===== config.mk =====
export PLATFORM = asap7
export DESIGN_NAME = crc_receiver
export DESIGN_NICKNAME = d
export VERILOG_FILES = /design/src/rtl/crc_receiver.sv
export SDC_FILE = /design/constraint.sdc
export NUM_CORES = 1
export LEC_CHECK = 0
export ABC_CLOCK_PERIOD_IN_PS = 170
export BUFFER_PORTS_ARGS = -buffer_cell BUFx3_ASAP7_75t_R
export CAP_MARGIN = 10
export CORE_UTILIZATION = 53
export CORNER = BC
export CTS_BUF_LIST = BUFx8_ASAP7_75t_R
export CTS_CLUSTER_DIAMETER = 10
export DETAILED_ROUTE_END_ITERATION = 7
export MAX_ROUTING_LAYER = M5
export PLACE_DENSITY = 0.79
export SETUP_SLACK_MARGIN = 50.0
export SYNTH_ARGS = -nofsm -noshare
export SYNTH_HDL_FRONTEND = slang
export SYNTH_SLANG_ARGS = --single-unit

===== constraint.sdc =====
# times in ps, capacitances in fF
create_clock -name clk -period 170 [get_ports clk]
set_input_delay 42.5 -clock clk [delete_from_list [all_inputs] [get_ports clk]]
set_output_delay 42.5 -clock clk [all_outputs]
set_load 1 [all_outputs]

===== src/rtl/crc_receiver.sv =====
// crc_receiver: receive side of the CRC-protected link.
// Two-stage pipeline: stage 1 captures the codeword, stage 2 checks the syndrome
// and presents the data field with an error flag. Also keeps saturating frame and
// error counters, plus a link-health FSM that raises alarm on repeated CRC failures.
module crc_receiver #(
    parameter int                BW           = 4,
    parameter int                CRC_BW       = 3,
    parameter logic [CRC_BW:0]   DIVISOR      = 4'b1011,
    parameter int                CNT_W        = 8,
    parameter int                ALARM_THRESH = 3,
    parameter int                CLEAR_THRESH = 4
) (
    input  logic                 clk,
    input  logic                 rstn,
    input  logic [BW+CRC_BW-1:0] in_i,
    input  logic                 in_valid_i,
    input  logic                 clr_cnt_i,
    output logic [BW-1:0]        out_data_o,
    output logic                 out_valid_o,
    output logic                 crc_err_o,
    output logic [CNT_W-1:0]     frame_cnt_o,
    output logic [CNT_W-1:0]     err_cnt_o,
    output logic                 alarm_o
);

    localparam int CW = BW + CRC_BW;
    localparam int AW = $clog2(ALARM_THRESH + 1);
    localparam int GW = $clog2(CLEAR_THRESH + 1);
    localparam logic [AW-1:0] ALARM_T = AW'(ALARM_THRESH);
    localparam logic [GW-1:0] CLEAR_T = GW'(CLEAR_THRESH);

    typedef enum logic [1:0] {ST_OK, ST_SUSPECT, ST_ALARM} state_e;

    logic [CW-1:0]     cw_q;
    logic              v1_q;
    logic [CRC_BW:0]   rem;
    logic              syn_err;

    logic [BW-1:0]     out_data_q;
    logic              out_valid_q, crc_err_q, alarm_q;
    logic [CNT_W-1:0]  frame_cnt_q, err_cnt_q;

    state_e            state_q, state_d;
    logic [AW-1:0]     bad_run_q, bad_run_d, bad_inc;
    logic [GW-1:0]     good_run_q, good_run_d, good_inc;

    // Stage 1: capture the codeword; the data register holds on idle cycles.
    always_ff @(posedge clk) begin
        if (!rstn) begin
            v1_q <= 1'b0;
            cw_q <= '0;
        end else begin
            v1_q <= in_valid_i;
            if (in_valid_i) cw_q <= in_i;
        end
    end

    // Syndrome: bit-serial GF(2) division of the codeword, MSB first.
    always_comb begin
        rem = '0;
        for (int i = CW - 1; i >= 0; i--) begin
            rem = {rem[CRC_BW-1:0], cw_q[i]};
            if (rem[CRC_BW]) rem = rem ^ DIVISOR;
        end
        syn_err = (rem[CRC_BW-1:0] != '0);
    end

    // Stage 2: present the checked frame and update saturating statistics.
    always_ff @(posedge clk) begin
        if (!rstn) begin
            out_valid_q <= 1'b0;
            crc_err_q   <= 1'b0;
            out_data_q  <= '0;
            frame_cnt_q <= '0;
            err_cnt_q   <= '0;
        end else begin
            out_valid_q <= v1_q;
            crc_err_q   <= v1_q & syn_err;
            if (v1_q) out_data_q <= cw_q[CW-1:CRC_BW];
            // A clear wins over the frame completing on the same edge.
            if (clr_cnt_i) begin
                frame_cnt_q <= '0;
                err_cnt_q   <= '0;
            end else if (v1_q) begin
                if (!(&frame_cnt_q)) frame_cnt_q <= frame_cnt_q + 1'b1;
                if (syn_err && !(&err_cnt_q)) err_cnt_q <= err_cnt_q + 1'b1;
            end
        end
    end

    // Link-health state register; alarm follows the next state so it lines up with out_valid.
    always_ff @(posedge clk) begin
        if (!rstn) begin
            state_q    <= ST_OK;
            bad_run_q  <= '0;
            good_run_q <= '0;
            alarm_q    <= 1'b0;
        end else begin
            state_q    <= state_d;
            bad_run_q  <= bad_run_d;
            good_run_q <= good_run_d;
            alarm_q    <= (state_d == ST_ALARM);
        end
    end

    // Link-health next state: only frames leaving stage 2 move the FSM.
    always_comb begin
        state_d    = state_q;
        bad_run_d  = bad_run_q;
        good_run_d = good_run_q;
        bad_inc    = bad_run_q + 1'b1;
        good_inc   = good_run_q + 1'b1;
        if (v1_q) begin
            case (state_q)
                // OK and SUSPECT share the bad-run logic; bad_run is 0 in OK,
                // so a threshold of 1 jumps straight to ALARM.
                ST_OK, ST_SUSPECT: begin
                    if (syn_err) begin
                        if (bad_inc == ALARM_T) begin
                            state_d    = ST_ALARM;
                            bad_run_d  = '0;
                            good_run_d = '0;
                        end else begin
                            state_d   = ST_SUSPECT;
                            bad_run_d = bad_inc;
                        end
                    end else begin
                        state_d   = ST_OK;
                        bad_run_d = '0;
                    end
                end
                ST_ALARM: begin
                    if (syn_err) begin
                        good_run_d = '0;
                    end else if (good_inc == CLEAR_T) begin
                        state_d    = ST_OK;
                        good_run_d = '0;
                    end else begin
                        good_run_d = good_inc;
                    end
                end
                default: begin
                    state_d    = ST_OK;
                    bad_run_d  = '0;
                    good_run_d = '0;
                end
            endcase
        end
    end

    assign out_data_o  = out_data_q;
    assign out_valid_o = out_valid_q;
    assign crc_err_o   = crc_err_q;
    assign frame_cnt_o = frame_cnt_q;
    assign err_cnt_o   = err_cnt_q;
    assign alarm_o     = alarm_q;

endmodule


==> results of run 1 <==
-- what timing repair did --
action	4_1_cts	5_1_grt
endpoints found under the setup margin	52	52
resized for setup	29	8
gates cloned	0	1
setup buffers	26	15
pin swaps	21	20
-- sequential cells by signal, summed over array words and instances (netlist names), 2 cells and up --
signal	flops
state_q	2
good_run_q	3
frame_cnt_o	8
bad_run_q	2
cw_q	7
out_data_o	4
err_cnt_o	8
-- layer usage --
metal  vias to the layer above  track usage  routed length [µm]
M7                           -            -                   0
M6                           0            -                   0
M5                           0       0.0180                   9
M4                          17       0.0230                  50
M3                         141        0.174                 339
M2                        1189        0.188                 236
M1                         902            -                   -
-- synthesized netlist by cell type (all sizes together) (4+ instances only) --
library cell and n:
AND2 9, AND3 8, AND4 4, AND5 5, AO21 6, AOI21 4, BUF 9, DFFHQN 38
INV 34, NAND2 14, NOR2 6, OA21 9, OA211 17, OR3 9, XNOR2 8
-- worst paths after layout --
kind | start | end | slack, ps | cells after the start
setup reg to reg | cw_q[4]$_SDFFE_PN0P_ | err_cnt_o[1]$_SDFFE_PP0P_ | -14 | 6
hold / removal | in_valid_i | v1_q$_SDFF_PN0_ | 23 | 2
setup / recovery | cw_q[4]$_SDFFE_PN0P_ | err_cnt_o[1]$_SDFFE_PP0P_ | -14 | 6
hold reg to reg | good_run_q[2]$_SDFFE_PN0P_ | good_run_q[2]$_SDFFE_PN0P_ | 45 | 2
-- cells by family after synthesis --
kind of cell | synth area share
xor+xnor | 0.0537
simple gates | 0.233
flops | 0.412
compound gates | 0.217
buf+inv | 0.0846
-- final cells by class --
cell class                      instances  area [µm²]  share of cell area
Inverter                               34        1.78              0.0443
Multi-Input combinational cell        122        14.5               0.361
Sequential cell                        38        11.1               0.277
Timing Repair Buffer                  105        10.1               0.252
Clock inverter                          2       0.102             0.00254
Clock buffer                            6        1.05              0.0262
Tap cell                               52        1.52              0.0378
-- through the flow --
stage / cell area (µm²) / setup TNS, ps / instances / hold WS (ps)
3_3_place_gp: 33.7 / -139 / 309 / 42.9
2_1_floorplan: 27.7 / -176 / 202 / 37.3
5_1_grt: 40.1 / -210 / 359 / 22.1
3_5_place_dp: 33.7 / -166 / 309 / 43.1
4_1_cts: 38.2 / -93.7 / 343 / 21.0
6_report: 40.1 / -134 / 359 / 23.2
-- cell usage in the layout, fill, tap and decap left out, types with 7 or more instances in the layout --
master	count
BUFx3	95
AND2x2	8
AND3x1	7
OR3x1	7
INVx1	21
INVx2	11
XNOR2x2	8
OA21x2	9
NAND2x1	9
DFFHQNx1	37
OA211x2	17
-- where the power goes --
group / internal (mW) / switching, mW / total (mW)
clock network: 0.163 / 0.120 / 0.283
registers: 0.351 / 0.00840 / 0.359
logic: 0.0822 / 0.0673 / 0.149
total: 0.595 / 0.196 / 0.791
-- worst reg2reg max path: cells and delay by family, from the launching register on --
family	cells	stage delay, ps
buffers and inverters	1	18
AOI/OAI and AO/OA	2	42
xor gates and xnor gates	1	30
and+or+nand+nor	2	46
DFF	1	45
==> flow_summary.toml, run 1 <==
[status]
violations = "negative setup slack"
status = "finished, violations left"

[sta]
worst_slew_pin_slew_ps = 42.4
fin_skew_ps = 1.65
drv_slew = 0
period_minus_slack_ps = 184
period_share = 1.08
slew_headroom = 0.867
layout_setup_ws_ps = -14.0
hold_viol = 0
fmax_ghz = 5.43
setup-violations-final = 16
grt_setup_unrepaired = "true"

[global_routing]
track_usage = 0.109
grt_pass1_vias = 2031
grt_pass1_wl_um = 924
grt_overflow = 0
grt_max_degree = 19

[setup_path]
critPathMaxFanout = 8
worst_path_most_repeated_cell = "AO21x2"
worstPathCellList = "XNOR2x2, OR3x2, AO21x2, BUFx6f, AND5x1, AO21x2"
cp_num_buf_inv = 1
path_class = "flop to flop"
worst_ep_required_time_ps = 204
slowest_delay_ps = 45
endpoint_kind = "flop"
cp.arrival_ps = 218
critPathTopFamily = "simple AND/OR/NAND/NOR gates"
worst_path_max_delay_cell = "DFFHQNx1"
worst_setup_path_start_kind = "flop"

[synth]
synthTopCellsByArea = "DFFHQNx1 (41%), OA211x2 (7.4%), INVx1 (5.5%)"
ys.flop_type = "DFFHQNx1"
yosysWarnings = 1
yosysTopAreaCell = "DFFHQNx1"
synth_fp_nets = 213
yosysSeqAreaShare = 0.412
syn_avg_cell_area_um2 = 0.133
synth_top_area_frac = 0.412
netlist_instances = 202
async_flop_share = 0
ys_types = 33
synth_area_um2 = 26.9
ys_ff_latch = 38

[die]
row_count = 26
fp.dieH_um = 9.12
floorplan.die.width_um = 9.12
die-area_um2 = 83.2
num_io_pins = 34
fp.coreArea_um2 = 49.7
initial_core_util = 0.541

[cts]
cts_hold_buffers = 0
clockRootBuffer = "BUFx8"
clock_latency_ps = 36
cts_tree = "built"
clkTransAtPathRegs_ps = 12
cts_max_path_buffers = 2
numCtsBuffers = 5
htree_levels = 2
clock-sinks = 38

[routing]
ant_nets = 0
vias = 2249
drt-pass1-iter-count = 2
drt_wl_total_um = 636
via_per_inst = 6.26
drc = 0
wire_per_inst_um = 1.77
drtIter0Drc = 14

[layout]
synthToLayoutAreaGrowth_pct = 49.2
final_nets = 317
fillers = 216
drive_gt1_frac = 0.625
utilization = 0.808
antennaDiodeCount = 0

[placement]
dpl.hpwl_um = 357
place.gp.congestion = 0.556
place_ws_ps = -16.5
io_buffers = 33

[pwr]
p_leak_nw = 31.5
powerDensity_nw_per_um2 = 19700
ir_drop_mv = 6.69
power_mw = 0.791

[job]
cap_violations = 0

[min_path]
holdCritPathClass = "input pin to flop"
Power figures use the tool's default switching activity.
==> inputs of run 2 (changes only) <==
--- a/config.mk
+++ b/config.mk
@@ -14,7 +14,7 @@
 export CTS_CLUSTER_DIAMETER = 10
 export DETAILED_ROUTE_END_ITERATION = 7
 export MAX_ROUTING_LAYER = M5
-export PLACE_DENSITY = 0.79
+export PLACE_DENSITY = 0.8
 export SETUP_SLACK_MARGIN = 50.0
 export SYNTH_ARGS = -nofsm -noshare
 export SYNTH_HDL_FRONTEND = slang
==> run 2 against run 1 <==
  * The run still ends with negative setup slack unresolved
  * Setup slack better by 0.63 ps
  * Clock skew up 0.22 ps
  * Critical path type unchanged
  * Critical path depth unchanged
==> flow_summary.toml, run 2 (synthesis gave the netlist of run 1 again) <==
[job]
cap_violations = 0

[sta]
setup-violations-final = 14
fmax_ghz = 5.45
hold_viol = 0
fin_tns_setup_ps = -112
grt_setup_unrepaired = "true"
hold_ws_ps = 21.1
period_share = 1.08
layout_setup_ws_ps = -13.4
period_minus_slack_ps = 183
slew_headroom = 0.848
fin_skew_ps = 1.87
worst_slew_pin_slew_ps = 48.5
drv_slew = 0

[routing]
drtIter0Drc = 38
drc = 0
ant_nets = 0
via_per_inst = 6.29
wire_per_inst_um = 1.63
drt_wl_total_um = 559
drt-pass1-iter-count = 2
wl_m4_um = 32
wl_m2_um = 219
vias = 2159
dr_wl_m3_um = 294

[setup_path]
r2r_slack_ps = -13
r2r_cells = 6
path_class = "flop to flop"
cp.arrival_ps = 212
timing.rr.end = "err_cnt_o[1]$_SDFFE_PP0P_"
worst_setup_path_start_kind = "flop"
critPathMaxFanout = 8
endpoint_kind = "flop"
r2r-start = "cw_q[4]$_SDFFE_PN0P_"
worst_ep_required_time_ps = 199

[pwr]
p_leak_nw = 29.0
power_mw = 0.764
powerDensity_nw_per_um2 = 20000
ir_drop_mv = 5.23

[global_routing]
grt_pass1_wl_um = 885
grt_overflow = 0
grt_max_degree = 17
track_usage = 0.104
grt_pass1_vias = 2078

[status]
status = "finished, violations left"
violations = "negative setup slack"

[layout]
stdcell_area_um2 = 38.1
multiInputGateArea_um2 = 14.3
final_cell_mix = "BUFx3 (83), DFFHQNx1 (38), INVx1 (21)"
antennaDiodeCount = 0
final_nets = 301
final_common_cell = "BUFx3"
regArea_um2 = 11.1
utilization = 0.767
synthToLayoutAreaGrowth_pct = 41.7
instances_no_fill = 343
drive_gt1_frac = 0.591
fillers = 242

[die]
die-area_um2 = 83.2
num_io_pins = 34
fp.dieH_um = 9.12
row_count = 26
floorplan.die.width_um = 9.12
initial_core_util = 0.541
fp.coreArea_um2 = 49.7

[min_path]
holdCritPathClass = "input pin to flop"
holdPathStages = 2
hold_end = "v1_q$_SDFF_PN0_"
hold_path_startpoint = "in_valid_i"

[placement]
place.gp.congestion = 0.594
dpl_cell_area_um2 = 33.5
place_ws_ps = -17.5
io_buffers = 33
place_inst = 308
dpl.hpwl_um = 358

[cts]
cts_max_path_buffers = 2
clkTransAtPathRegs_ps = 12
htree_levels = 2
clock_latency_ps = 36
cts_tree = "built"
cts_hold_buffers = 0
clockRootBuffer = "BUFx8"
numCtsBuffers = 5
clock-sinks = 38
-- run 2: changes by cell type in the layout (fill, tap and decap cells not counted), sizes merged --
cell	before	now
BUF	111	96
AOI21	5	4
-- run 2: worst max path at each step --
stage / start / to / slack, ps / depth (start not counted)
global route: cw_q[6]$_SDFFE_PN0P_ / good_run_q[1]$_SDFFE_PN0P_ / -16 / 5
global placement: cw_q[4]$_SDFFE_PN0P_ / bad_run_q[1]$_SDFFE_PN0P_ / -14 / 6
CTS: cw_q[4]$_SDFFE_PN0P_ / good_run_q[1]$_SDFFE_PN0P_ / -11 / 5
finish: cw_q[4]$_SDFFE_PN0P_ / err_cnt_o[1]$_SDFFE_PP0P_ / -13 / 6
detailed placement: cw_q[4]$_SDFFE_PN0P_ / bad_run_q[1]$_SDFFE_PN0P_ / -17 / 6
floorplan: err_cnt_o[1]$_SDFFE_PP0P_ / err_cnt_o[1]$_SDFFE_PP0P_ / -19 / 6
-- run 2: cell type report --
cell class | instances | share of cell area
Clock buffer | 6 | 0.0276
Inverter | 34 | 0.0467
Sequential cell | 38 | 0.291
Clock inverter | 2 | 0.00268
Timing Repair Buffer | 90 | 0.217
Tap cell | 52 | 0.0398
Multi-Input combinational cell | 121 | 0.375
-- run 2: where the power goes --
part	total [mW]	switching [mW]	internal [mW]
registers	0.359	0.00864	0.350
logic	0.126	0.0587	0.0672
clock network	0.279	0.116	0.163
total	0.764	0.183	0.580
-- run 2: what timing repair did --
item	in CTS	in global routing
pin swaps	20	6
gates resized for setup	19	7
setup buffers	21	6
endpoints found under the setup margin	52	52
-- run 2: per-layer routing --
layer | global-route usage | part of all wire | up-vias
M1 | - | - | 868
M2 | 0.174 | 0.39 | 1161
M3 | 0.169 | 0.53 | 108
M4 | 0.0235 | 0.057 | 22
M5 | 0.0185 | 0.021 | 0
M6 | - | 0 | 0
M7 | - | 0 | -
-- run 2: critical path, stage by stage (launching register included) --
cell and delay [ps]:
DFFHQNx1 45, XNOR2x2 28, XNOR2x2 22, AO21x2 19, BUFx6f 18, AND5x1 29, AO21x2 13
==> inputs of run 3 (changes only) <==
--- a/config.mk
+++ b/config.mk
@@ -8,13 +8,14 @@
 export ABC_CLOCK_PERIOD_IN_PS = 170
 export BUFFER_PORTS_ARGS = -buffer_cell BUFx3_ASAP7_75t_R
 export CAP_MARGIN = 10
-export CORE_UTILIZATION = 53
+export CORE_UTILIZATION = 51
 export CORNER = BC
-export CTS_BUF_LIST = BUFx8_ASAP7_75t_R
 export CTS_CLUSTER_DIAMETER = 10
 export DETAILED_ROUTE_END_ITERATION = 7
+export HOLD_SLACK_MARGIN = 8.0
 export MAX_ROUTING_LAYER = M5
-export PLACE_DENSITY = 0.8
+export PLACE_DENSITY = 0.77
+export RECOVER_POWER = 100
 export SETUP_SLACK_MARGIN = 50.0
 export SYNTH_ARGS = -nofsm -noshare
 export SYNTH_HDL_FRONTEND = slang
==> run 3 against run 2 <==
  * The flow still finishes with violations (negative setup slack)
  * Cell count is 3.2% higher
  * Non-clock buffer count rose by 10
  * Combinational power increased by 6%
  * Clock skew rose by 2.1 ps
==> flow_summary.toml, run 3 (synthesis gave the netlist of run 1 again) <==
[routing]
drc = 0
wire_per_inst_um = 1.53
ant_nets = 0
drtIter0Drc = 40
dr_wl_m3_um = 287
wl_m2_um = 202
via_per_inst = 6.08
drt_wl_total_um = 540
vias = 2153
drt-pass1-iter-count = 2
wl_m4_um = 40

[die]
fp.coreArea_um2 = 50.4
fp.dieH_um = 9.26
initial_core_util = 0.533
row_count = 26
die-area_um2 = 85.7
floorplan.die.width_um = 9.26
num_io_pins = 34

[setup_path]
cp.arrival_ps = 218
worst_path_max_delay_cell = "DFFHQNx1"
critPathTopFamily = "XOR/XNOR gates"
endpoint_kind = "flop"
slowest_delay_ps = 48
worst_ep_required_time_ps = 201
worst_setup_path_start_kind = "flop"
critPathMaxFanout = 8
path_class = "flop to flop"
cp_num_buf_inv = 1
worstPathCellList = "XOR2x2, XNOR2x2, AO21x2, BUFx6f, AND4x2, OA21x2"

[layout]
antennaDiodeCount = 0
utilization = 0.751
fillers = 264
final_nets = 312
final_common_cell = "BUFx3"
drive_gt1_frac = 0.596
final_cell_mix = "BUFx3 (71), DFFHQNx1 (38), BUFx2 (31)"
regArea_um2 = 11.1
synthToLayoutAreaGrowth_pct = 40.9
multiInputGateArea_um2 = 14.1

[sta]
period_share = 1.10
drv_slew = 0
setup-violations-final = 17
grt_setup_unrepaired = "true"
fin_skew_ps = 3.98
fin_tns_setup_ps = -170
worst_slew_pin_slew_ps = 46.1
fmax_ghz = 5.35
period_minus_slack_ps = 187
slew_headroom = 0.856
hold_viol = 0
layout_setup_ws_ps = -16.8

[cts]
numCtsBuffers = 5
cts_max_path_buffers = 2
cts_hold_buffers = 0
cts_tree = "built"
clock-sinks = 38
clockRootBuffer = "BUFx2"
clkTransAtPathRegs_ps = 27
htree_levels = 2
clock_latency_ps = 39

[job]
cap_violations = 0

[placement]
io_buffers = 33
place.gp.congestion = 0.568
dpl.hpwl_um = 359
place_ws_ps = -19.4

[global_routing]
grt_overflow = 0
track_usage = 0.100
grt_pass1_vias = 2044
grt_pass1_wl_um = 866
grt_max_degree = 17

[pwr]
power_mw = 0.702
powerDensity_nw_per_um2 = 18500
p_leak_nw = 28.4
ir_drop_mv = 5.41

[status]
status = "finished, violations left"
violations = "negative setup slack"

[min_path]
holdCritPathClass = "input pin to flop"
==> run 3: area by class of cell <==
class / instances / share of cell area
multi-input combinational: 122 / 0.373
sequential: 38 / 0.293
timing repair buffer: 100 / 0.227
tap: 52 / 0.0400
clock buffer: 8 / 0.0208
inverter: 34 / 0.0462
==> run 3: stage by stage <==
stage	hold slack (ps)	cells	area, µm²
2_1_floorplan	37.3	202	27.7
3_3_place_gp	42.7	309	33.6
3_5_place_dp	43.5	309	33.6
4_1_cts	15.3	343	37.4
5_1_grt	12.9	354	37.9
6_report	14.9	354	37.9
==> run 3: final timing paths <==
| path | startpoint | cells past startpoint | slack [ps] | endpoint |
|---|---|---|---|---|
| worst max-delay path | cw_q[6]$_SDFFE_PN0P_ | 6 | -17 | err_cnt_o[5]$_SDFFE_PP0P_ |
| worst min-delay path | in_valid_i | 2 | 15 | v1_q$_SDFF_PN0_ |
| worst max register to register | cw_q[6]$_SDFFE_PN0P_ | 6 | -17 | err_cnt_o[5]$_SDFFE_PP0P_ |
| worst min register to register | good_run_q[2]$_SDFFE_PN0P_ | 2 | 44 | good_run_q[2]$_SDFFE_PN0P_ |
==> run 3: metal layers <==
metal  track usage  vias up  part of all wire
M7               -        -                 0
M3           0.168      112              0.53
M5          0.0202        0             0.017
M2           0.162     1128              0.37
M1               -      892                 -
M4          0.0217       21             0.074
M6               -        0                 0
==> run 3: timing repair <==
item / 4_1_cts / 5_1_grt
setup buffers: 26 / 10
gates resized for setup: 22 / 2
cloned: 0 / 1
endpoints found under the hold margin: 0 / 0
pin swaps: 14 / 17
setup endpoints to repair: 52 / 50
==> run 3: power breakdown <==
part	total [mW]	internal (mW)	switching, mW
sequential	0.355	0.347	0.00802
combinational	0.134	0.0717	0.0627
clock	0.213	0.101	0.112
total	0.702	0.520	0.183
